[src/rtl/cia_interrupt_ctrl.sv]
// CIA interrupt control register: latches NSRC sources, masks them and drives /IRQ.
// Optional priority vector outputs (vec, vec_valid) when CIA_IRQ_VECTOR_EN is defined.
module cia_interrupt_ctrl #(
   parameter int              NSRC      = 5,
   parameter int              SRC_DELAY = 1,
   parameter logic [NSRC-1:0] SRC_EDGE  = '0,
   parameter logic [3:0]      ICR_ADDR  = 4'hD
) (
   input  logic            clk,
   input  logic            res_n,
   input  logic            phi2_up,
   input  logic            phi2_dn,
   input  logic            rd,
   input  logic            we,
   input  logic [3:0]      addr,
   input  logic [7:0]      data,
   input  logic [NSRC-1:0] sources,
   output logic [7:0]      regs,
   output logic            irq_n
`ifdef CIA_IRQ_VECTOR_EN
  ,output logic [((NSRC > 1) ? $clog2(NSRC) : 1)-1:0] vec,
   output logic            vec_valid
`endif
);

   localparam int VW = (NSRC > 1) ? $clog2(NSRC) : 1;

   logic [NSRC-1:0] flags_q, flags_d, mask_q, mask_d, src_last_q;
   logic [NSRC-1:0] ev, ev_d, flags_next, pend;
   logic            ir_q, ir_d, rd_flags_q, rd_flags_d;
   logic            icr_sel;
   logic            unused_data;

   assign icr_sel     = (addr == ICR_ADDR);
   assign unused_data = ^data;

   // Edge-mode bits see only a rising transition since the previous phi2_up.
   assign ev = sources & ~(src_last_q & SRC_EDGE);

   generate
      if (SRC_DELAY == 0) begin : g_nodly
         assign ev_d = ev;
      end else begin : g_dly
         logic [NSRC-1:0] pipe_q [SRC_DELAY];
         for (genvar gi = 0; gi < SRC_DELAY; gi++) begin : g_stage
            if (gi == 0) begin : g_first
               always_ff @(posedge clk) begin
                  if (!res_n)       pipe_q[gi] <= '0;
                  else if (phi2_up) pipe_q[gi] <= ev;
               end
            end else begin : g_next
               always_ff @(posedge clk) begin
                  if (!res_n)       pipe_q[gi] <= '0;
                  else if (phi2_up) pipe_q[gi] <= pipe_q[gi-1];
               end
            end
         end
         assign ev_d = pipe_q[SRC_DELAY-1];
      end
   endgenerate

   // New events win over a coincident read clear.
   assign flags_next = ev_d | (flags_q & {NSRC{~rd_flags_q}});
   assign pend       = flags_next & mask_q;

   always_comb begin
      flags_d    = flags_q;
      mask_d     = mask_q;
      ir_d       = ir_q;
      rd_flags_d = rd_flags_q;
      if (phi2_up) begin
         flags_d    = flags_next;
         ir_d       = (|pend) | (ir_q & ~rd_flags_q);
         rd_flags_d = 1'b0;
      end
      if (phi2_dn) begin
         rd_flags_d = rd && icr_sel;
         if (we && icr_sel) begin
            if (data[7]) mask_d = mask_q | data[NSRC-1:0];
            else         mask_d = mask_q & ~data[NSRC-1:0];
         end
      end
   end

   always_ff @(posedge clk) begin
      if (!res_n) begin
         flags_q    <= '0;
         mask_q     <= '0;
         ir_q       <= 1'b0;
         rd_flags_q <= 1'b0;
         src_last_q <= '0;
      end else begin
         flags_q    <= flags_d;
         mask_q     <= mask_d;
         ir_q       <= ir_d;
         rd_flags_q <= rd_flags_d;
         if (phi2_up) src_last_q <= sources;
      end
   end

   always_comb begin
      regs            = 8'h00;
      regs[NSRC-1:0]  = flags_q;
      regs[7]         = ir_q;
   end

   assign irq_n = ~ir_q;

`ifdef CIA_IRQ_VECTOR_EN
   logic [VW-1:0] vec_q, vec_d;
   logic          vec_valid_q;

   // Descending scan so the lowest pending index is the last one written.
   always_comb begin
      vec_d = '0;
      for (int i = NSRC - 1; i >= 0; i--) begin
         if (pend[i]) vec_d = VW'(i);
      end
   end

   always_ff @(posedge clk) begin
      if (!res_n) begin
         vec_q       <= '0;
         vec_valid_q <= 1'b0;
      end else if (phi2_up) begin
         vec_q       <= vec_d;
         vec_valid_q <= |pend;
      end
   end

   assign vec       = vec_q;
   assign vec_valid = vec_valid_q;
`endif

endmodule

[config.mk]
export PLATFORM = asap7
export DESIGN_NAME = cia_interrupt_ctrl
export DESIGN_NICKNAME = d
export VERILOG_FILES = /design/src/rtl/cia_interrupt_ctrl.sv
export SDC_FILE = /design/constraint.sdc
export NUM_CORES = 1
export LEC_CHECK = 0
export ABC_AREA = 0
export BUFFER_PORTS_ARGS = -buffer_cell BUFx2_ASAP7_75t_R
export CAP_MARGIN = 20
export CORE_MARGIN = 1.2
export CORE_UTILIZATION = 40
export CORNER = BC
export CTS_CLUSTER_DIAMETER = 15
export CTS_CLUSTER_SIZE = 40
export DETAILED_ROUTE_END_ITERATION = 12
export GPL_ROUTABILITY_DRIVEN = 0
export MAX_ROUTING_LAYER = M5
export PLACE_DENSITY = 0.74
export SYNTH_ARGS = -nofsm -noshare
export SYNTH_HDL_FRONTEND = slang
export SYNTH_SLANG_ARGS = --single-unit
[constraint.sdc]
# times in ps, capacitances in fF
create_clock -name clk -period 119 [get_ports clk]
set_input_delay 5.95 -clock clk [delete_from_list [all_inputs] [get_ports clk]]
set_output_delay 5.95 -clock clk [all_outputs]
set_load 2 [all_outputs]
==> summary.md, run 1 <==
| Metric | Value |
|---|---|
| Worst-path clk slew | `22 ps` |
| Status | `finished with violations` |
| DRT Pass-1 Iters | `2` |
| Pins Over Slew Limit | `0` |
| Placed cell areas | `15.3 um^2` |
| Avg Inst Size Synth | `0.135 um^2` |
| Drc violations | `0` |
| Global router's overall resource usage | `6.66%` |
| CP required | `147 ps` |
| Yosys cell types | `19` |
| Share of cells above drive strength 1 | `62.9%` |
| Hold path depth | `2` |
| N_diodes | `0` |
| Share of flip-flops with an asynchronous set or reset | `0%` |
| Post-place setup slack | `-9.91 ps` |
| Fin area | `17.1 um^2` |
| # fillers | `142` |
| WL/cell | `1.29 um` |
| Initial Utilization | `42.6%` |
| Core area | `27.1 um^2` |
| Final Worst Setup Slack | `-2.29 ps` |
| Clock power share | `32.8%` |
| Hold Violations, Final | `0` |
| Reg-to-reg slack, setup | `-2 ps` |
| Crit share post-route | `102%` |
| Clock skew | `2.77 ps` |
| DR vias | `940` |
| Critical path type | `flip-flop to flip-flop` |
| Pwr Density | `28900 nW/um^2` |
| Root Buffer | `BUFx2` |
| Reg-to-Reg End | `ir_q` |
| Adder-cell area share of the yosys netlist | `0%` |
| H-tree depth | `1` |
| Syn-to-layout area delta | `48.0%` |
| Failing checks | `negative setup slack` |
| CTS Buf Count | `3` |
| Number of global-route vias before repair | `938` |
| Fin crit period | `121 ps` |
| Worst hold endpoint | `mask_q[2]` |
| Top cells by count, synth | `DFFHQNx1 (17), INVx1 (11), OA21x2 (10)` |
| CTS tree | `done` |
| First DRT Iteration DRCs | `12` |
| CTS max path bufs | `2` |
| Critical-path cell list | `INVx2 > OAI21x1 > AO221x1 > OA31x2` |
| Synth Flop Type | `DFFHQNx1` |
| Post-synthesis compound-gate area fraction | `32.4%` |
| Setup violations, final | `4` |
| XOR/XNOR Fraction of Synth Area | `0%` |
| Kind of start point of the critical path | `flip-flop` |
| RR Startpoint | `rd_flags_q` |
| Seq pwr share | `46.7%` |
| Most common cell in the netlist | `DFFHQNx1` |
| Static leakage | `11.0 nW` |
| Crit end category | `flip-flop` |
| Total of max-cap violations | `0` |
| Area contributors post-synth | `DFFHQNx1 (43%), OA21x2 (8.8%), OAI22x1 (7.6%)` |
| Clock Sink Count | `17` |
| CP Max Fanout | `6` |
| Via density | `5.28` |
| RSZ-0062 raised after global routing | `true` |
| Hold path start | `res_n` |
| HPWL Detailed | `177 um` |
| Cell Int Power | `0.000375 W` |
| # IOs | `32` |
| Die Footprint | `60.5 um^2` |
| R2r worst-path depth | `4` |
| Simple-gate area share of the yosys netlist | `15.9%` |
| Antenna Nets Post-Route | `0` |
| Combined area of the multi-input logic cells | `5.58 um^2` |
| Crit path largest cell delay | `47 ps` |
| Nets | `164` |
| Storage element area | `4.96 um^2` |
| Area of the mapped netlist | `11.6 um^2` |
| Sequential share of the synthesized area | `42.8%` |
| Min-delay worst type | `input pin to flip-flop` |
| Port buffer count | `27` |
| Max Fclk | `8240 MHz` |
| Switching pwr | `0.000120 W` |
| Pin count of the biggest net entering global routing | `18` |
| Yosys top cell area share | `42.8%` |
| Gate power share | `20.4%` |
| Gr ovfl total | `0` |
| Slew HR | `87.3%` |
| Die height | `7.78 um` |
| Setup TNS | `-4.27 ps` |
| Fin Hold WS | `1.07 ps` |
| Area leader, netlist | `DFFHQNx1` |
| Worst Max-Slew Pin Slew | `40.6 ps` |
| First-pass GRT wire length | `385 um` |
| Maximum vdd drop | `12.0 mV` |
| Layout Cells excl Fill | `178` |
| Syn Inst Count | `86` |
| Synth warn | `1` |
| Row cnt | `19` |
| Net Sw Frac | `24.2%` |
| Largest family of logic cells by synthesized area | `compound AO/OA/AOI/OAI gates` |
| Cells after DPL | `157` |
| Worst path slowest cell | `DFFHQNx1` |
| Crit path DAT | `149 ps` |
| Final WL | `230 um` |
| Die X | `7.78 um` |
| Post-synthesis register bit count | `17` |
| Worst-skew pair later-pin latency | `33 ps` |
==> layout make-up <==
class,instances,share of cell area [%]
Inverter,11,3.15
Tie cell,2,0.511
Timing Repair Buffer,55,25.7
Multi-Input combinational cell,51,32.6
Tap cell,38,6.47
Clock buffer,4,2.64
Sequential cell,17,28.9
==> logic make-up after synthesis <==
| logic type | after synthesis |
|---|---|
| AND/OR/NAND/NOR | 20 |
| AO/OA/AOI/OAI | 31 |
| buffers and inverters | 17 |
| other | 1 |
| flip-flops | 17 |
==> stage by stage <==
step / power, W / util [%]
floorplan: 0.000290 / -
global placement: 0.000326 / 56.3
detailed placement: 0.000327 / 56.3
CTS: 0.000491 / 61.8
global route: 0.000509 / 63.1
finish: 0.000496 / 63.1
==> power groups by stage <==
| stage | Sequential [W] | Clock, W | Combinational, W |
|---|---|---|---|
| floorplan | 0.000243 | 0 | 0.0000463 |
| global placement | 0.000240 | 0 | 0.0000860 |
| detailed placement | 0.000240 | 0 | 0.0000868 |
| CTS | 0.000232 | 0.000163 | 0.0000963 |
| global route | 0.000232 | 0.000171 | 0.000106 |
| finish | 0.000232 | 0.000163 | 0.000101 |
==> worst max-delay path: cells and delay by family, from the launching register on <==
family                 cells  cell delay [ps]
AO/OA/AOI/OAI              3               55
flip-flops                 1               47
buffers and inverters      1               14
==> sequential cells by signal, indices dropped and copies added, names as in the netlist <==
register	count
g_dly.pipe_q	5
ir_q	1
mask_q	5
rd_flags_q	1
flags_q	5
==> per-layer routing <==
layer  wire, um  GRT usage (%)
M5           26           3.92
M3          112           10.5
M6            0              -
M4           13           1.32
M7            0              -
M2           78           9.35
==> worst max-delay path by stage <==
stage | slack (ps) | cells after the start | from | endpoint
after floorplan | 0.5 | 4 | rd_flags_q | ir_q
after global routing | -6 | 4 | rd_flags_q | ir_q
after CTS | -2 | 4 | rd_flags_q | ir_q
after detailed placement | -10 | 6 | phi2_dn | mask_q[0]
after global placement | -8 | 6 | phi2_dn | mask_q[2]
final | -2 | 4 | rd_flags_q | ir_q
==> layout by cell type, fill, tap and decap left out, types with 2 or more instances in the layout <==
cell type	synthesis	layout
BUFx3	0	17
TIELOx1	1	2
INVx1	11	7
AND2x2	5	5
OA211x2	7	7
NAND2x1	7	7
OA21x2	10	10
BUFx6f	1	2
OAI22x1	6	6
BUFx2	5	39
INVx2	0	4
AOI21x1	4	4
AND3x1	5	5
DFFHQNx1	17	17
==> timing repair <==
| action | 4_1_cts | 5_1_grt |
|---|---|---|
| pin swaps | 1 | 0 |
| gates resized for setup | 0 | 7 |
| endpoints found under the hold margin | 11 | 0 |
| setup buffers | 1 | 3 |
| endpoints found under the setup margin | 4 | 9 |
| hold buffers | 13 | 0 |
Note: power is estimated with default switching activity, not from simulation.
==> inputs of run 2 (changes only) <==
==> constraint.sdc (replaced) <==
# times in ps, capacitances in fF
create_clock -name clk -period 119 [get_ports clk]
set_input_delay 17.85 -clock clk [delete_from_list [all_inputs] [get_ports clk]]
set_output_delay 17.85 -clock clk [all_outputs]
set_load 2 [all_outputs]
==> run 2 against run 1 <==
The run still ends with negative setup slack unresolved. Clock skew decreased by 0.32 ps. Sequential cell count unchanged. Final area decreased by 4.4%. Total power decreased by 11%. Clock power decreased by 31%. Sequential power about the same. Non-clock buffer count decreased by 10. Via count decreased by 2.0%. Clock-buffer cell count unchanged. Utilization decreased by 2.8 points. Register-to-register slack about the same. Worst setup slack got worse by 3.8 ps. Critical path type is now flip-flop to output pin. Highest routed layer unchanged.
==> summary.md, run 2 (synthesized netlist as in run 1, its figures left out) <==
| Metric | Value |
|---|---|
| Most common cell after layout, fill and taps aside | `BUFx2 (unchanged)` |
| CTS tree | `done (unchanged)` |
| WL/cell | `1.33 um (was 1.29 um)` |
| # IOs | `32 (unchanged)` |
| CTS Buf Count | `3 (unchanged)` |
| Pins Over Slew Limit | `0 (unchanged)` |
| Via density | `5.48 (was 5.28)` |
| Die height | `7.78 um (unchanged)` |
| R2r worst-path depth | `4 (unchanged)` |
| Final WL | `224 um (was 230 um)` |
| First-pass GRT wire length | `367 um (was 385 um)` |
| Global router's overall resource usage | `6.25% (was 6.66%)` |
| Reg-to-Reg End | `ir_q (unchanged)` |
| CTS Hold Bufs | `0 (was 13)` |
| RR Startpoint | `rd_flags_q (unchanged)` |
| Initial Utilization | `42.6% (unchanged)` |
| Power after layout | `0.000441 W (was 0.000496 W)` |
| Port buffer count | `27 (unchanged)` |
| Reg-to-reg slack, setup | `-3 ps (was -2 ps)` |
| Crit path DAT | `107 ps (was 149 ps)` |
| Crit share post-route | `105% (was 102%)` |
| Die Footprint | `60.5 um^2 (unchanged)` |
| H-tree depth | `1 (unchanged)` |
| HPWL Detailed | `177 um (about the same)` |
| Drc violations | `0 (unchanged)` |
| Kind of start point of the critical path | `flip-flop (unchanged)` |
| DR vias | `921 (was 940)` |
| Core area | `27.1 um^2 (unchanged)` |
| Antenna Nets Post-Route | `0 (unchanged)` |
| Crit end category | `output pin (was flip-flop)` |
| Total of max-cap violations | `0 (unchanged)` |
| Pwr Density | `26900 nW/um^2 (was 28900 nW/um^2)` |
| Worst-path clk slew | `22 ps (about the same)` |
| Status | `finished with violations (unchanged)` |
| CP Max Fanout | `2 (was 6)` |
| First DRT Iteration DRCs | `2 (was 12)` |
| Clock skew | `2.45 ps (was 2.77 ps)` |
| Hold Violations, Final | `0 (unchanged)` |
| Number of global-route vias before repair | `946 (was 938)` |
| Root Buffer | `BUFx2 (unchanged)` |
| Critical path type | `flip-flop to output pin (was flip-flop to flip-flop)` |
| Gr ovfl total | `0 (unchanged)` |
| Maximum vdd drop | `11.9 mV (was 12.0 mV)` |
| Nets | `154 (was 164)` |
| Static leakage | `10.5 nW (was 11.0 nW)` |
| Clock Sink Count | `17 (unchanged)` |
| Max Fclk | `7990 MHz (was 8240 MHz)` |
| Min-delay worst type | `input pin to flip-flop (unchanged)` |
| Syn-to-layout area delta | `41.4% (was 48.0%)` |
| Failing checks | `negative setup slack (unchanged)` |
| Worst-skew pair later-pin latency | `33 ps (about the same)` |
| Worst Setup EP | `regs[0] (was ir_q)` |
| Die X | `7.78 um (unchanged)` |
| Setup TNS | `-25.5 ps (was -4.27 ps)` |
| RSZ-0062 raised after global routing | `true (unchanged)` |
| Worst Setup SP | `flags_q[0] (was rd_flags_q)` |
| Row cnt | `19 (unchanged)` |
| DRT Pass-1 Iters | `2 (unchanged)` |
| Share of cells above drive strength 1 | `60.8% (was 62.9%)` |
| CTS max path bufs | `2 (unchanged)` |
| Worst Max-Slew Pin Slew | `40.1 ps (was 40.6 ps)` |
| Final Worst Setup Slack | `-6.11 ps (was -2.29 ps)` |
| Fin crit period | `125 ps (was 121 ps)` |
| Most frequent cells in the layout | `BUFx2 (26), BUFx3 (21), DFFHQNx1 (17) (was BUFx2 (39), DFFHQNx1 (17), BUFx3 (17))` |
| Setup violations, final | `5 (was 4)` |
| Top flop regs | `flags_q x5, g_dly.pipe_q x5, mask_q x5 (unchanged)` |
| N_diodes | `0 (unchanged)` |
| CP required | `101 ps (was 147 ps)` |
| Slew HR | `87.5% (was 87.3%)` |
| Pin count of the biggest net entering global routing | `18 (unchanged)` |
run 2: layout make-up:
type | count | area [um^2]
multi-input combinational | 51 | 5.64
inverter | 11 | 0.554
tie | 2 | 0.0875
fill | 154 | 10.8
tap | 38 | 1.11
sequential | 17 | 4.96
clock buffer | 4 | 0.292
timing repair buffer | 45 | 3.73
run 2: critical path, stage by stage (launching register included):
cell      delay, ps
DFFHQNx1         42
BUFx3            16
INVx2             4
BUFx3            13
run 2: what timing repair did:
action                     CTS  global route
gates resized for setup      9             1
setup endpoints to repair   11             9
setup buffers                6             0
pin swaps                    0             1
run 2: through the flow:
stage | setup WS [ps] | hold WS, ps | cells | cell area [um^2] | util (%)
finish | -6.11 | 2.87 | 168 | 16.4 | 60.3
global route | -10.6 | 1.62 | 168 | 16.4 | 60.3
CTS | -6.36 | 2.36 | 168 | 16.4 | 60.3
detailed placement | -21.2 | 40.1 | 158 | 15.4 | 56.6
global placement | -19.6 | 40.0 | 158 | 15.4 | 56.6
floorplan | -6.17 | 28.6 | 87 | 11.6 | -
run 2: worst min-delay path by stage:
stage | end | cells after the start | from
detailed placement | g_dly.pipe_q[0][1] | 2 | sources[1]
global route | g_dly.pipe_q[0][1] | 2 | sources[1]
finish | g_dly.pipe_q[0][1] | 2 | sources[1]
floorplan | g_dly.pipe_q[0][0] | 1 | sources[0]
global placement | g_dly.pipe_q[0][1] | 2 | sources[1]
CTS | g_dly.pipe_q[0][1] | 2 | sources[1]
run 2: where the power goes:
group | switching [W] | total [W] | internal [W] | leakage (nW)
Combinational | 0.0000414 | 0.0000982 | 0.0000568 | 7.59
Clock | 0.0000668 | 0.000112 | 0.0000450 | 0.174
Sequential | 0.00000588 | 0.000231 | 0.000225 | 2.76
Total | 0.000114 | 0.000441 | 0.000327 | 10.5
run 2: metal layers:
metal	vias to the layer above	global-route usage [%]	routed length (um)
M7	-	-	0
M6	0	-	0
M5	0	3.77	25
M4	23	1.32	13
M3	47	9.50	106
M2	469	8.98	79
M1	382	-	-
==> inputs of run 3 (changes only) <==
- CORE_UTILIZATION: 40 -> 44
- PLACE_DENSITY: 0.74 -> 0.8
==> run 3 against run 2 <==
Clock-buffer cell count unchanged. Combinational power down 0.5%. Via count up 2.7%. Die area down 6.3%. First-iteration DRC count rose to 20 times the previous value. Utilization up 6.3 points. Worst setup slack worse by 1.8 ps. Total power up 11%. Critical path type unchanged. Routed wire length up 2.2%. Non-clock buffer count unchanged. The flow still finishes with violations (negative setup slack). Largest cell class unchanged.
==> summary.md, run 3 (synthesized netlist as in run 1, its figures left out) <==
| Metric | Value |
|---|---|
| Status | `finished with violations (unchanged)` |
| Failing checks | `negative setup slack (unchanged)` |
| Kind of start point of the critical path | `flip-flop (unchanged)` |
| Maximum vdd drop | `13.2 mV (was 11.9 mV)` |
| Die Footprint | `56.7 um^2 (was 60.5 um^2)` |
| Clock skew | `2.84 ps (was 2.45 ps)` |
| Max Fclk | `7880 MHz (was 7990 MHz)` |
| Die X | `7.53 um (was 7.78 um)` |
| Antenna Nets Post-Route | `0 (unchanged)` |
| Crit end category | `output pin (unchanged)` |
| Setup violations, final | `5 (unchanged)` |
| # IOs | `32 (unchanged)` |
| Die height | `7.53 um (was 7.78 um)` |
| Fin crit period | `127 ps (was 125 ps)` |
| Final Worst Setup Slack | `-7.86 ps (was -6.11 ps)` |
| Nets | `154 (unchanged)` |
| Layout Cells excl Fill | `166 (was 168)` |
| CP required | `101 ps (about the same)` |
| Port buffer count | `27 (unchanged)` |
| Slew HR | `86.2% (was 87.5%)` |
| Most frequent cells in the layout | `BUFx2 (24), BUFx3 (23), DFFHQNx1 (17) (was BUFx2 (26), BUFx3 (21), DFFHQNx1 (17))` |
| Syn-to-layout area delta | `41.9% (was 41.4%)` |
| First-pass GRT wire length | `399 um (was 367 um)` |
| Fin Hold WS | `2.07 ps (was 2.87 ps)` |
| Via density | `5.70 (was 5.48)` |
| Row cnt | `18 (was 19)` |
| Clock Sink Count | `17 (unchanged)` |
| Min-delay worst type | `input pin to flip-flop (unchanged)` |
| Most common cell after layout, fill and taps aside | `BUFx2 (unchanged)` |
| Top flop regs | `flags_q x5, g_dly.pipe_q x5, mask_q x5 (unchanged)` |
| Post-place setup slack | `-28.2 ps (was -21.2 ps)` |
| N_diodes | `0 (unchanged)` |
| Fin area | `16.4 um^2 (about the same)` |
| Share of cells above drive strength 1 | `60.8% (unchanged)` |
| CTS max path bufs | `2 (unchanged)` |
| Final WL | `229 um (was 224 um)` |
| Total of max-cap violations | `0 (unchanged)` |
| DRT Pass-1 Iters | `2 (unchanged)` |
| Initial Utilization | `46.9% (was 42.6%)` |
| First DRT Iteration DRCs | `40 (was 2)` |
| RSZ-0062 raised after global routing | `true (unchanged)` |
| Core area | `24.7 um^2 (was 27.1 um^2)` |
| Drc violations | `0 (unchanged)` |
| Crit share post-route | `107% (was 105%)` |
| Global router's overall resource usage | `6.92% (was 6.25%)` |
| Placed cell areas | `15.3 um^2 (was 15.4 um^2)` |
| Root Buffer | `BUFx2 (unchanged)` |
| DR vias | `946 (was 921)` |
| WL/cell | `1.38 um (was 1.33 um)` |
| HPWL Detailed | `178 um (was 177 um)` |
| Pwr Density | `29900 nW/um^2 (was 26900 nW/um^2)` |
| CP Max Fanout | `2 (unchanged)` |
| Critical path type | `flip-flop to output pin (unchanged)` |
| Pins Over Slew Limit | `0 (unchanged)` |
| CTS tree | `done (unchanged)` |
| Pin count of the biggest net entering global routing | `18 (unchanged)` |
| Worst-path clk slew | `23 ps (was 22 ps)` |
| Util after Layout | `66.6% (was 60.3%)` |
| H-tree depth | `1 (unchanged)` |
| Hold Violations, Final | `0 (unchanged)` |
| Gr ovfl total | `0 (unchanged)` |
| Crit path DAT | `109 ps (was 107 ps)` |
| Static leakage | `10.7 nW (was 10.5 nW)` |
| Worst-skew pair later-pin latency | `33 ps (about the same)` |
| Cells after DPL | `157 (was 158)` |
| Number of global-route vias before repair | `988 (was 946)` |
| CTS Buf Count | `3 (unchanged)` |
| Worst Max-Slew Pin Slew | `44.1 ps (was 40.1 ps)` |
==> run 3: cell types whose count changed in the layout (fill, tap and decap cells not counted) <==
cell	previous run	this run
BUFx3	21	23
BUFx2	26	24
BUFx12	0	1
BUFx6f	2	1
==> run 3: final timing paths <==
path | cells after the start | end | start | slack, ps
hold reg to reg | 2 | mask_q[1] | mask_q[1] | 52
setup reg to reg | 4 | ir_q | rd_flags_q | -3
setup / recovery | 3 | regs[4] | flags_q[4] | -8
hold / removal | 2 | g_dly.pipe_q[0][4] | sources[4] | 2
==> run 3: per-stage QoR <==
step	setup TNS [ps]	power [W]
floorplan	-29.4	0.000290
global placement	-138	0.000327
detailed placement	-147	0.000328
CTS	-29.1	0.000492
global route	-60.3	0.000504
finish	-29.3	0.000491
==> run 3: worst max-delay path, cell delays in order (launching register included) <==
cell,delay (ps)
DFFHQNx1,42
BUFx3,16
INVx2,5
BUFx3,13
==> run 3: routing by layer <==
metal | routed length (um) | track usage [%]
M7 | 0 | -
M2 | 88 | 10.9
M6 | 0 | -
M5 | 20 | 3.16
M4 | 12 | 1.79
M3 | 107 | 10.2
==> run 3: what timing repair did <==
item | CTS | global route
gates cloned | 0 | 0
setup buffers | 6 | 0
pin swaps | 1 | 0
hold buffers | 0 | 0
resized for setup | 10 | 1
setup endpoints to repair | 11 | 10
==> run 3: power by group <==
group	internal (W)	leakage [nW]	total (W)	switching, W
logic	0.0000564	7.55	0.0000977	0.0000413
clock network	0.0000907	0.359	0.000162	0.0000714
registers	0.000225	2.76	0.000231	0.00000624
==> run 3: area by class of cell <==
| class | instances | area, um^2 |
|---|---|---|
| clock buffers | 4 | 0.452 |
| fillers | 136 | 8.24 |
| inverters | 11 | 0.554 |
| multi-input cells | 51 | 5.64 |
| flip-flops and latches | 17 | 4.96 |
| well taps | 36 | 1.05 |
| tie cells | 2 | 0.0875 |
| repair buffers | 45 | 3.69 |
